$ cat src/rtl/muldiv_seq.sv
// Iterative WIDTH x WIDTH multiply / 2W-by-W divide unit, one bit per cycle.
// Signed ops run on magnitudes; signs and range checks are applied in FIX.
module muldiv_seq #(
    parameter int WIDTH = 16
) (
    input  logic                 clk_in,
    input  logic                 rst_n_in,
    input  logic                 start_in,
    input  logic                 abort_in,
    input  logic [1:0]           op_in,
    input  logic [2*WIDTH-1:0]   a_in,
    input  logic [WIDTH-1:0]     b_in,
    output logic                 ready_out,
    output logic                 busy_out,
    output logic                 done_out,
    output logic [2*WIDTH-1:0]   q_out,
    output logic [3:0]           ccr_out,
    output logic                 div_zero_out
);

    localparam int W2 = 2 * WIDTH;
    localparam int CW = $clog2(WIDTH);

    localparam logic [1:0] IDLE = 2'd0;
    localparam logic [1:0] PREP = 2'd1;
    localparam logic [1:0] ITER = 2'd2;
    localparam logic [1:0] FIX  = 2'd3;

    localparam logic [WIDTH-1:0] MAX_POS = {1'b0, {(WIDTH-1){1'b1}}};
    localparam logic [WIDTH-1:0] MIN_MAG = {1'b1, {(WIDTH-1){1'b0}}};

    logic [1:0]        state;
    logic [1:0]        op_r;
    logic [W2-1:0]     a_r;
    logic [WIDTH-1:0]  b_r;
    logic [WIDTH-1:0]  hi;
    logic [WIDTH-1:0]  lo;
    logic [WIDTH-1:0]  opnd;
    logic [CW-1:0]     cnt;
    logic              res_neg;
    logic              dvd_neg;
    logic              exc_dz;
    logic              exc_ov;

    logic              is_div;
    logic              is_sgn;
    logic [WIDTH-1:0]  mag_alo;
    logic [W2-1:0]     mag_a;
    logic [WIDTH-1:0]  mag_b;
    logic [WIDTH:0]    mul_sum;
    logic [WIDTH:0]    div_t;
    logic [WIDTH:0]    div_sub;
    logic              div_ge;
    logic [WIDTH-1:0]  div_r;
    logic [W2-1:0]     prod;
    logic [W2-1:0]     prod_s;
    logic [WIDTH-1:0]  quo;
    logic [WIDTH-1:0]  rem;
    logic              range_ov;

    assign is_div  = op_r[1];
    assign is_sgn  = op_r[0];
    assign mag_alo = (is_sgn && a_r[WIDTH-1]) ? -a_r[WIDTH-1:0] : a_r[WIDTH-1:0];
    assign mag_a   = (is_sgn && a_r[W2-1])    ? -a_r            : a_r;
    assign mag_b   = (is_sgn && b_r[WIDTH-1]) ? -b_r            : b_r;

    // Multiply: {hi,lo} shifts right, multiplier bits leave lo as product bits enter.
    assign mul_sum = {1'b0, hi} + (lo[0] ? {1'b0, opnd} : '0);

    // Divide: W+1-bit trial remainder; hi stays below the divisor so W bits hold it.
    assign div_t   = {hi, lo[WIDTH-1]};
    assign div_sub = div_t - {1'b0, opnd};
    assign div_ge  = div_t >= {1'b0, opnd};
    assign div_r   = WIDTH'(div_ge ? div_sub : div_t);

    assign prod     = {hi, lo};
    assign prod_s   = res_neg ? -prod : prod;
    assign quo      = res_neg ? -lo : lo;
    assign rem      = dvd_neg ? -hi : hi;
    assign range_ov = is_div && is_sgn && (res_neg ? (lo > MIN_MAG) : (lo > MAX_POS));

    assign ready_out = (state == IDLE);
    assign busy_out  = (state != IDLE);

    always_ff @(posedge clk_in or negedge rst_n_in) begin
        if (!rst_n_in) begin
            state        <= IDLE;
            op_r         <= '0;
            a_r          <= '0;
            b_r          <= '0;
            hi           <= '0;
            lo           <= '0;
            opnd         <= '0;
            cnt          <= '0;
            res_neg      <= 1'b0;
            dvd_neg      <= 1'b0;
            exc_dz       <= 1'b0;
            exc_ov       <= 1'b0;
            done_out     <= 1'b0;
            q_out        <= '0;
            ccr_out      <= '0;
            div_zero_out <= 1'b0;
        end else begin
            done_out <= 1'b0;
            if (abort_in) begin
                state <= IDLE;
            end else begin
                case (state)
                    IDLE: begin
                        if (start_in) begin
                            op_r  <= op_in;
                            a_r   <= a_in;
                            b_r   <= b_in;
                            state <= PREP;
                        end
                    end
                    PREP: begin
                        res_neg <= is_sgn & ((is_div ? a_r[W2-1] : a_r[WIDTH-1]) ^ b_r[WIDTH-1]);
                        dvd_neg <= is_sgn & a_r[W2-1];
                        exc_dz  <= 1'b0;
                        exc_ov  <= 1'b0;
                        cnt     <= '0;
                        if (is_div) begin
                            hi   <= mag_a[W2-1:WIDTH];
                            lo   <= mag_a[WIDTH-1:0];
                            opnd <= mag_b;
                            if (mag_b == '0) begin
                                exc_dz <= 1'b1;
                                state  <= FIX;
                            end else if (mag_a[W2-1:WIDTH] >= mag_b) begin
                                exc_ov <= 1'b1;
                                state  <= FIX;
                            end else begin
                                state  <= ITER;
                            end
                        end else begin
                            hi    <= '0;
                            lo    <= mag_b;
                            opnd  <= mag_alo;
                            state <= ITER;
                        end
                    end
                    ITER: begin
                        if (is_div) begin
                            hi <= div_r;
                            lo <= {lo[WIDTH-2:0], div_ge};
                        end else begin
                            hi <= mul_sum[WIDTH:1];
                            lo <= {mul_sum[0], lo[WIDTH-1:1]};
                        end
                        cnt <= cnt + 1'b1;
                        if (cnt == CW'(WIDTH - 1))
                            state <= FIX;
                    end
                    FIX: begin
                        done_out <= 1'b1;
                        state    <= IDLE;
                        if (exc_dz) begin
                            q_out        <= a_r;
                            ccr_out      <= 4'b0010;
                            div_zero_out <= 1'b1;
                        end else if (exc_ov || range_ov) begin
                            q_out        <= a_r;
                            ccr_out      <= 4'b0010;
                            div_zero_out <= 1'b0;
                        end else if (is_div) begin
                            q_out        <= {rem, quo};
                            ccr_out      <= {quo[WIDTH-1], quo == '0, 1'b0, quo[0]};
                            div_zero_out <= 1'b0;
                        end else begin
                            q_out        <= prod_s;
                            ccr_out      <= {prod_s[W2-1], prod_s == '0, 1'b0, prod_s[WIDTH-1]};
                            div_zero_out <= 1'b0;
                        end
                    end
                    default: state <= IDLE;
                endcase
            end
        end
    end

endmodule
$ cat config.mk
export PLATFORM = ihp-sg13g2
export DESIGN_NAME = muldiv_seq
export DESIGN_NICKNAME = d
export VERILOG_FILES = /design/src/rtl/muldiv_seq.sv
export SDC_FILE = /design/constraint.sdc
export NUM_CORES = 1
export LEC_CHECK = 0
export ABC_CLOCK_PERIOD_IN_PS = 5300
export BUFFER_PORTS_ARGS = -buffer_cell sg13g2_buf_2
export CORE_ASPECT_RATIO = 2
export CORE_UTILIZATION = 45
export DETAILED_ROUTE_END_ITERATION = 7
export GPL_TIMING_DRIVEN = 0
export HOLD_SLACK_MARGIN = 0.08
export SYNTH_ARGS = -nofsm -noshare
export SYNTH_HDL_FRONTEND = slang
export SYNTH_SLANG_ARGS = --single-unit
$ cat constraint.sdc
create_clock -name clk_in -period 5.3 [get_ports clk_in]
set_clock_uncertainty 0.05 [all_clocks]
set_input_delay 0.53 -clock clk_in [delete_from_list [all_inputs] [get_ports clk_in]]
set_output_delay 0.53 -clock clk_in [all_outputs]
set_load 0.05 [all_outputs]
======== Word-level counts from Yosys, hierarchy flattened ========
Cells that the tools add are included.
storage, ports and cells
  register bits ........................... 146
  latch bits .............................. 0
  RAM bits ................................ 0
  ROM bits ................................ 0
  input bits .............................. 54
  output and inout bits ................... 40
  word-level logic and storage cells ...... 95
  memories kept ........................... 0
cells by class
  $add $sub $neg .......................... 9
  multiply operators ...................... 0
  div/mod/pow operators ................... 0
  order comparisons ....................... 4
  equal/unequal tests ..................... 6
  shift operators ......................... 0
  mux-type cells .......................... 39
  bitwise logic cells ..................... 4
  reduce and logical (&&, ||, !) cells .... 17
operators by type and width
  cell                                                                                number
  16-bit two-way mux                                                                  11
  32-bit two-way mux                                                                  5
  16-bit negator                                                                      4
  32-bit negator                                                                      2
  16-bit one-hot mux with 2 select lines                                              2
  16-bit zero test                                                                    2
  32-bit zero test                                                                    1
  16-bit by 16-bit adder with 17-bit output                                           1
  17-bit by 16-bit greater-or-equal comparator with 1-bit output                      1
  16-bit greater-or-equal comparator                                                  1
  16-bit by 15-bit greater-than comparator with 1-bit output (second input constant)  1
  16-bit greater-than comparator (second input constant)                              1
  16-bit subtractor                                                                   1
  1-bit two-way mux                                                                   12
  4-bit two-way mux                                                                   3
  2-bit two-way mux                                                                   4
  2-bit one-hot mux with 4 select lines                                               1
  4-bit one-hot mux with 2 select lines                                               1
  2-bit AND reduction                                                                 4
  3-bit inequality test (second input constant)                                       2
  1-bit logical AND                                                                   5
  4-bit by 1-bit adder with 4-bit output (second input constant)                      1
  2-bit equality test (second input constant)                                         2
  4-bit equality test (second input constant)                                         1
  8 further kinds                                                                     10

======== Depth between registers and ports, before layout ========
Gate-level depths: netlist (run 1).
  depth in word-level cells ............... 8
  mapped depth ............................ 15
  depth with buffers taken out ............ 12

======== Worst setup path after synthesis (run 1) ========
No wires, ideal clock.
  kind .................................... reg-to-reg
  start ................................... register a_r[1]
  end ..................................... register exc_ov
  setup time .............................. 0.124 ns
  arrival ................................. 1.895 ns
  data required time ...................... 5.126 ns
  setup slack ............................. 3.231 ns
  stages on the path, launching flop included .. 15
  buffers on the path ..................... 3
  period minus slack after synthesis ...... 2.069 ns
  path through ............................ dfrbpq_1 -> buf_8 -> or4_1 -> buf_4 -> nor4_2 -> and4_1 -> buf_8 -> nand3_1 -> nor2_2 -> a21o_2 -> xor2_1 -> a221oi_1 -> or4_1 -> a22oi_1 -> o21ai_1
between the ends
  longest elaborated chain between the ends .. 6
RTL lines
  what                                RTL line  text
  start, declared                     34        logic [W2-1:0] a_r;
  start signal, assigned              112       a_r <= a_in;
  32-bit negator                      64        assign mag_a = (is_sgn && a_r[W2-1]) ? -a_r : a_r;
  32-bit two-way mux                  64
  16-bit greater-or-equal comparator  130       end else if (mag_a[W2-1:WIDTH] >= mag_b) begin
  1-bit two-way mux                   130
  1-bit two-way mux                   127       if (mag_b == '0) begin
  1-bit two-way mux                   123       if (is_div) begin
  end signal, assigned                98        exc_ov <= 1'b0;
  end signal, assigned                121       exc_ov <= 1'b0;
  end signal, assigned                131       exc_ov <= 1'b1;
  end, declared                       43        logic exc_ov;
Every way passes these cells.
A chain may end at the register's enable or synchronous reset.

======== Worst setup path after layout (run 1) ========
  start ................................... register op_r[0]
  end ..................................... register exc_ov
between the ends
  longest elaborated chain between the ends .. 6
  elaborated cells on any way between the ends .. 9
  classes of those cells .................. 1 x order compare; 5 x mux; 3 x reduce/logical
RTL lines
  what                                                      RTL line  text
  start, declared                                           33        logic [1:0] op_r;
  start signal, assigned                                    111       op_r <= op_in;
  1-bit logical AND, on equally long branches               64, 65
  32-bit two-way mux or 16-bit two-way mux (tied branches)  64, 65
  16-bit greater-or-equal comparator                        130
  1-bit two-way mux                                         130
  1-bit two-way mux *                                       127
  1-bit two-way mux *                                       123
Mark *: on every way between the ends. The rest lies on a longest branch, timed or not.

==> results of run 1 <==
## critical path, cell delays in order (launching register included)
cell and delay [ps]:
dfrbpq_1 160, buf_2 100, buf_1 230, nand2_1 230, buf_1 230, a21oi_1 120
xor2_1 330, a22oi_1 150, o21ai_1 150, a22oi_1 110, a221oi_1 260, a221oi_1 130
nor3_1 180, o21ai_1 190, a22oi_1 200, o21ai_1 110
## metal layers
layer,up-vias,GRT usage [%]
Metal1,5655,-
Metal2,5638,35.0
Metal3,875,15.0
Metal4,35,3.59
Metal5,-,0
## cell usage after synthesis
cell type / n
o21ai_1: 156
nor2_1: 150
dfrbpq_1: 146
nand2_1: 133
buf_1: 128
a21oi_1: 121
xnor2_1: 109
mux2_1: 75
inv_1: 58
nand3_1: 44
nor3_1: 42
xor2_1: 40
a22oi_1: 31
and2_1: 22
nor2b_1: 22
nand4_1: 18
a221oi_1: 17
nand2b_1: 17
mux4_1: 16
buf_2: 14
a21o_1: 12
nor4_1: 11
and3_1: 10
or2_1: 10
buf_4: 8
or4_1: 8
and4_1: 7
nand3b_1: 7
buf_8: 5
nor3_2: 5
nor4_2: 4
or3_1: 4
inv_2: 2
nor2_2: 2
nor2b_2: 2
a21o_2: 1
a21oi_2: 1
nand2b_2: 1
## power by group through the flow
stage          Combinational, uW  Clock [uW]  Sequential [uW]
2_1_floorplan               2560           0             2350
3_3_place_gp                3720           0             2230
3_5_place_dp                3910           0             2230
4_1_cts                     3930        1850             2220
5_1_grt                     4320        1900             2250
6_report                    3990        1850             2220
## flip-flops by register name, summed over array words and instances (netlist names), 2 cells and up
| signal | count |
|---|---|
| a_r | 32 |
| op_r | 2 |
| cnt | 4 |
| lo | 16 |
| hi | 16 |
| b_r | 16 |
| opnd | 16 |
| state | 2 |
| q_out | 32 |
| ccr_out | 4 |
## logic make-up (layout without fill, tap and decap cells)
logic type / after synthesis / in the layout
simple gates: 519 / 519
flops: 146 / 146
xor+xnor: 149 / 149
buf+inv: 215 / 482
mux: 91 / 91
compound gates: 339 / 339
## layout make-up
class | instances | area share [%]
Multi-Input combinational cell | 1098 | 48.4
Sequential cell | 146 | 29.0
Clock buffer | 49 | 9.02
Timing Repair Buffer | 204 | 6.69
Buffer | 155 | 5.24
Inverter | 60 | 1.34
Clock inverter | 14 | 0.309
## metrics by stage
step	util (%)	hold slack, ps	cell area, sq um	total power [uW]
2_1_floorplan	-	211	20700	4910
3_3_place_gp	47.7	224	21500	5950
3_5_place_dp	49.5	227	22300	6140
4_1_cts	54.6	233	24600	8010
5_1_grt	54.6	240	24600	8470
6_report	54.6	231	24600	8060
## worst min-delay path by stage
stage                endpoint      start
CTS                 q_out[23]  q_out[23]
floorplan              exc_ov     exc_ov
global placement    q_out[16]  q_out[16]
global route         q_out[9]   q_out[9]
finish              q_out[23]  q_out[23]
detailed placement  q_out[12]  q_out[12]
==> flow_metrics.tcl, run 1 <==
set metrics [dict create \
    ctsHoldBuffers 0 \
    dp_hpwl_um 50000 \
    tns_ps 0 \
    drc 0 \
    synthMuxAreaShare_pct 9.52 \
    pwr-share-clk_pct 22.9 \
    leakage_uw 1.44 \
    yosysSeqAreaShare_pct 34.6 \
    min_path_type "register to register" \
    synthCells 1459 \
    maxClockFrequency_mhz 330 \
    p_sw_share_pct 39.2 \
    synth_comb_area_leader "simple AND/OR/NAND/NOR gates" \
    setup_slack_ps 2270 \
    area_growth_pct 19.1 \
    fin_crit_ps 3030 \
    grt_max_degree 17 \
    tightest_slew_ps 437 \
    die_w_um 187 \
    clockBufferDepth 3 \
    num_rows 79 \
    fin_crit_sh_pct 57.2 \
    fanout_violations 1 \
    nets 1768 \
    cts_setup_buffers 0 \
    syn_area_sq_mm 0.0207 \
    finalSetupViolCount 0 \
    gp_congestion 0.586 \
    cts_buffers 49 \
    ys_top_cells_by_area "dfrbpq_1 (35%), xnor2_1 (7.6%), o21ai_1 (6.8%), mux2_1 (6.6%), a21oi_1 (5.3%)" \
    layout_commonest_cell "buf_1" \
    dp.cells 1662 \
    slew_violations 0 \
    final_cell_mix "buf_1 (240), o21ai_1 (156), nor2_1 (150), dfrbpq_1 (146), nand2_1 (133)" \
    pin_count 94 \
    ir_worst_vdd_uv 7530 \
    clkLatencyLatePin_ps 300 \
    route.metal3.wl_um 19700 \
    r2r_end "exc_ov" \
    min_path_cells 2 \
    ant_nets 0 \
    yosysTopAreaCellShare_pct 34.6 \
    cp-startpoint "op_r[0]" \
    synth-simple-area-share_pct 21.8 \
    coreArea_sq_mm 0.0452 \
    highest_layer "Metal5" \
    pwr-share-comb_pct 49.5 \
    end_kind "register" \
    nWellTaps 0 \
    track_usage_pct 12.8 \
    power_frac_seq_pct 27.6 \
    rr_worst_depth 15 \
    pre_cts_slack_ps 2280 \
    finalHoldViolations 0 \
    wl_metal2_um 30900 \
    synth_top_cell_by_area "dfrbpq_1" \
    syn_nets 1513 \
    port_buffers 92 \
    viasPerCell 7.07 \
    cts_root_buffer "buf_16" \
    cts_tree "done" \
    htreeDepth 5 \
    dr_total_vias 12200 \
    dieArea_sq_mm 0.0631 \
    die_h_um 338 \
    route.metal4.wl_um 9810 \
    netSwitchingPower_uw 3160 \
    max_slew_margin_pct 82.6 \
    multiInputGateArea_sq_mm 0.0119 \
    yosys.area_share.xor_xnor_pct 10.5 \
    finalNonFillerCells 1726 \
    grt_antenna_before_repair 0 \
    diodes 0 \
    path_class "register to register" \
    ys_ff_latch 146 \
    start_kind "register" \
    drive_gt1_share_pct 10.8 \
    r2r_slack_ps 2270 \
    endpoint "exc_ov" \
    drt_iter0_drc 1349 \
    p_int_uw 4890 \
    cp.arrival_ps 3160 \
    violations "fanout limit" \
    clk_pin_slew_ps 20 \
    avgSynthCellArea_sq_um 14.2 \
    cts_resized 0 \
    drtPass1Iterations 5 \
    seqCellArea_sq_mm 0.00715 \
    fillers 2567 \
    grt_overflow_total 0 \
    status "finished with violations" \
    start_util_pct 45.8 \
    grt_pass1_vias 11200 \
    cap_viol_max_count 0 \
    p_per_area_mw_per_mm2 327 \
    rsz0062_at_grt "false" \
    yosysWarnings 1 \
    timing.rr.start "op_r[0]" \
    cts.sinks 146 \
    synth_compound_area_share_pct 15.8 \
    synth_cell_types 38 \
    grt_pass1_wl_um 87400 \
    cp_max_fo 8 \
    wire_per_inst_um 35.1 \
    routed_wl_um 60600 \
    crit_required_ps 5430 \
]
No activity file was read; power rests on OpenSTA's default activity.
==> inputs of run 2 (changes only) <==
--- a/config.mk
+++ b/config.mk
@@ -5,7 +5,7 @@
 export SDC_FILE = /design/constraint.sdc
 export NUM_CORES = 1
 export LEC_CHECK = 0
-export ABC_CLOCK_PERIOD_IN_PS = 5300
+export ABC_CLOCK_PERIOD_IN_PS = 3010
 export BUFFER_PORTS_ARGS = -buffer_cell sg13g2_buf_2
 export CORE_ASPECT_RATIO = 2
 export CORE_UTILIZATION = 45
==> constraint.sdc (replaced) <==
create_clock -name clk_in -period 3.01 [get_ports clk_in]
set_clock_uncertainty 0.05 [all_clocks]
set_input_delay 0.301 -clock clk_in [delete_from_list [all_inputs] [get_ports clk_in]]
set_output_delay 0.301 -clock clk_in [all_outputs]
set_load 0.05 [all_outputs]
==> flow_metrics.tcl, run 2 (same netlist as run 1, synthesis figures left out) <==
set metrics [dict create \
    ant_nets 0 \
    finalSetupViolCount 0 \
    layout_commonest_cell "buf_1" \
    dr_total_vias 12200 \
    grt_max_degree 17 \
    diodes 0 \
    dieArea_sq_mm 0.0631 \
    crit_required_ps 3130 \
    drive_gt1_share_pct 10.7 \
    drtPass1Iterations 5 \
    fin_crit_ps 2840 \
    grt_pass1_vias 11300 \
    clkLatencyLatePin_ps 300 \
    die_w_um 187 \
    clk_pin_slew_ps 20 \
    die_h_um 338 \
    pin_count 94 \
    coreArea_sq_mm 0.0452 \
    cp_max_fo 8 \
    seqCellArea_sq_mm 0.00715 \
    final_cell_mix "buf_1 (244), o21ai_1 (156), nor2_1 (150), dfrbpq_1 (146), nand2_1 (132)" \
    violations "fanout limit" \
    timing.rr.start "hi[0]" \
    cp-startpoint "hi[0]" \
    leakage_uw 1.43 \
    drt_iter0_drc 1256 \
    ir_worst_vdd_uv 13200 \
    cp.arrival_ps 2960 \
    fin_crit_sh_pct 94.3 \
    crit_chain "buf_4, buf_1, or4_1, buf_1, nor3_2, and3_1, buf_2, nand3b_1, nor3_2, nand3_1, o21ai_1, xnor2_1, nand4_1, or4_1, a21oi_1" \
    max_stage_delay_ps 260 \
    wire_per_inst_um 35.0 \
    path_class "register to register" \
    dp_hpwl_um 50000 \
    viasPerCell 7.01 \
    cap_viol_max_count 0 \
    rsz0062_at_grt "false" \
    min_path_type "primary input to register" \
    cts_tree "done" \
    fanout_violations 1 \
    cts_buffers 49 \
    finalHoldViolations 0 \
    nWellTaps 0 \
    tightest_slew_ps 464 \
    routed_wl_um 61000 \
    htreeDepth 5 \
    slowest_stage "or4_1" \
    end_kind "register" \
    clockBufferDepth 3 \
    port_buffers 92 \
    grt_pass1_wl_um 87900 \
    multiInputGateArea_sq_mm 0.0119 \
    drc 0 \
    grt_antenna_before_repair 0 \
    start_kind "register" \
    status "finished with violations" \
    fillers 2541 \
    slew_violations 0 \
    start_util_pct 45.8 \
    area_growth_pct 20.4 \
    grt_overflow_total 0 \
    total_power_uw 14200 \
    finalNonFillerCells 1745 \
    dp.cells 1662 \
    maxClockFrequency_mhz 352 \
    nets 1787 \
    num_rows 79 \
    p_per_area_mw_per_mm2 571 \
    cts.sinks 146 \
    track_usage_pct 12.9 \
    max_slew_margin_pct 81.5 \
    min_from "b_in[5]" \
    gp_congestion 0.586 \
    cts_root_buffer "buf_16" \
    reg.largest.list "a_r x32, q_out x32" \
]
## run 2: cell count changes in the layout (fill, tap and decap cells not counted)
cell and change:
nand2_2 +1, dlygate4sd3_1 +15, nand2_1 -1, buf_1 +4
## run 2: final timing paths
| kind | end | cells past startpoint | slack [ps] |
|---|---|---|---|
| setup / recovery | ccr_out[2] | 15 | 170 |
| hold reg to reg | q_out[23] | 2 | 230 |
| min in group asynchronous | b_r[8] | 2 | 400 |
| setup reg to reg | ccr_out[2] | 15 | 170 |
| max in group asynchronous | a_r[3] | 5 | 1710 |
| hold / removal | b_r[5] | 2 | 150 |
## run 2: layout make-up
class	count	area share [%]
inverter	60	1.33
clock inverter	14	0.306
multi-input combinational	1098	47.9
timing repair buffer	223	7.71
clock buffer	49	8.92
sequential	146	28.7
buffer	155	5.18
## run 2: repair_timing
action,in CTS,in global routing
gates resized for setup,0,1
pin swaps,1,0
hold buffers,15,0
endpoints found under the setup margin,2,3
endpoints found under the hold margin,15,0
setup buffers,3,1
gates cloned,0,0
## run 2: worst max-delay path: cells and delay by family, from the launching register on
kind	cells	cell delay, ps
buffers and inverters	4	500
flip-flops	1	190
AO/OA/AOI/OAI	2	210
AND/OR/NAND/NOR	8	1510
XOR/XNOR	1	250
## run 2: power breakdown
group / switching, uW / internal, uW / total, uW
logic: 4440 / 2620 / 7060
registers: 264 / 3650 / 3910
clock network: 881 / 2370 / 3250
## run 2: per-stage QoR
| step | setup TNS [ps] | setup WS (ps) | cell area, sq um | hold WS [ps] | util, % |
|---|---|---|---|---|---|
| 2_1_floorplan | 0 | 941 | 20700 | 211 | - |
| 3_5_place_dp | -12.6 | -12.6 | 22300 | 227 | 49.5 |
| 5_1_grt | 0 | 26.7 | 24900 | 85.9 | 55.2 |
| 3_3_place_gp | 0 | 307 | 21500 | 224 | 47.7 |
| 4_1_cts | 0 | 110 | 24900 | 80.6 | 55.1 |
| 6_report | 0 | 173 | 24900 | 153 | 55.2 |
## run 2: layer usage
metal | routed length (um) | track usage (%) | up-vias
Metal1 | - | - | 5686
Metal2 | 31200 | 35.4 | 5636
Metal3 | 20000 | 15.1 | 898
Metal4 | 9740 | 3.38 | 16
Metal5 | 88 | 0 | -
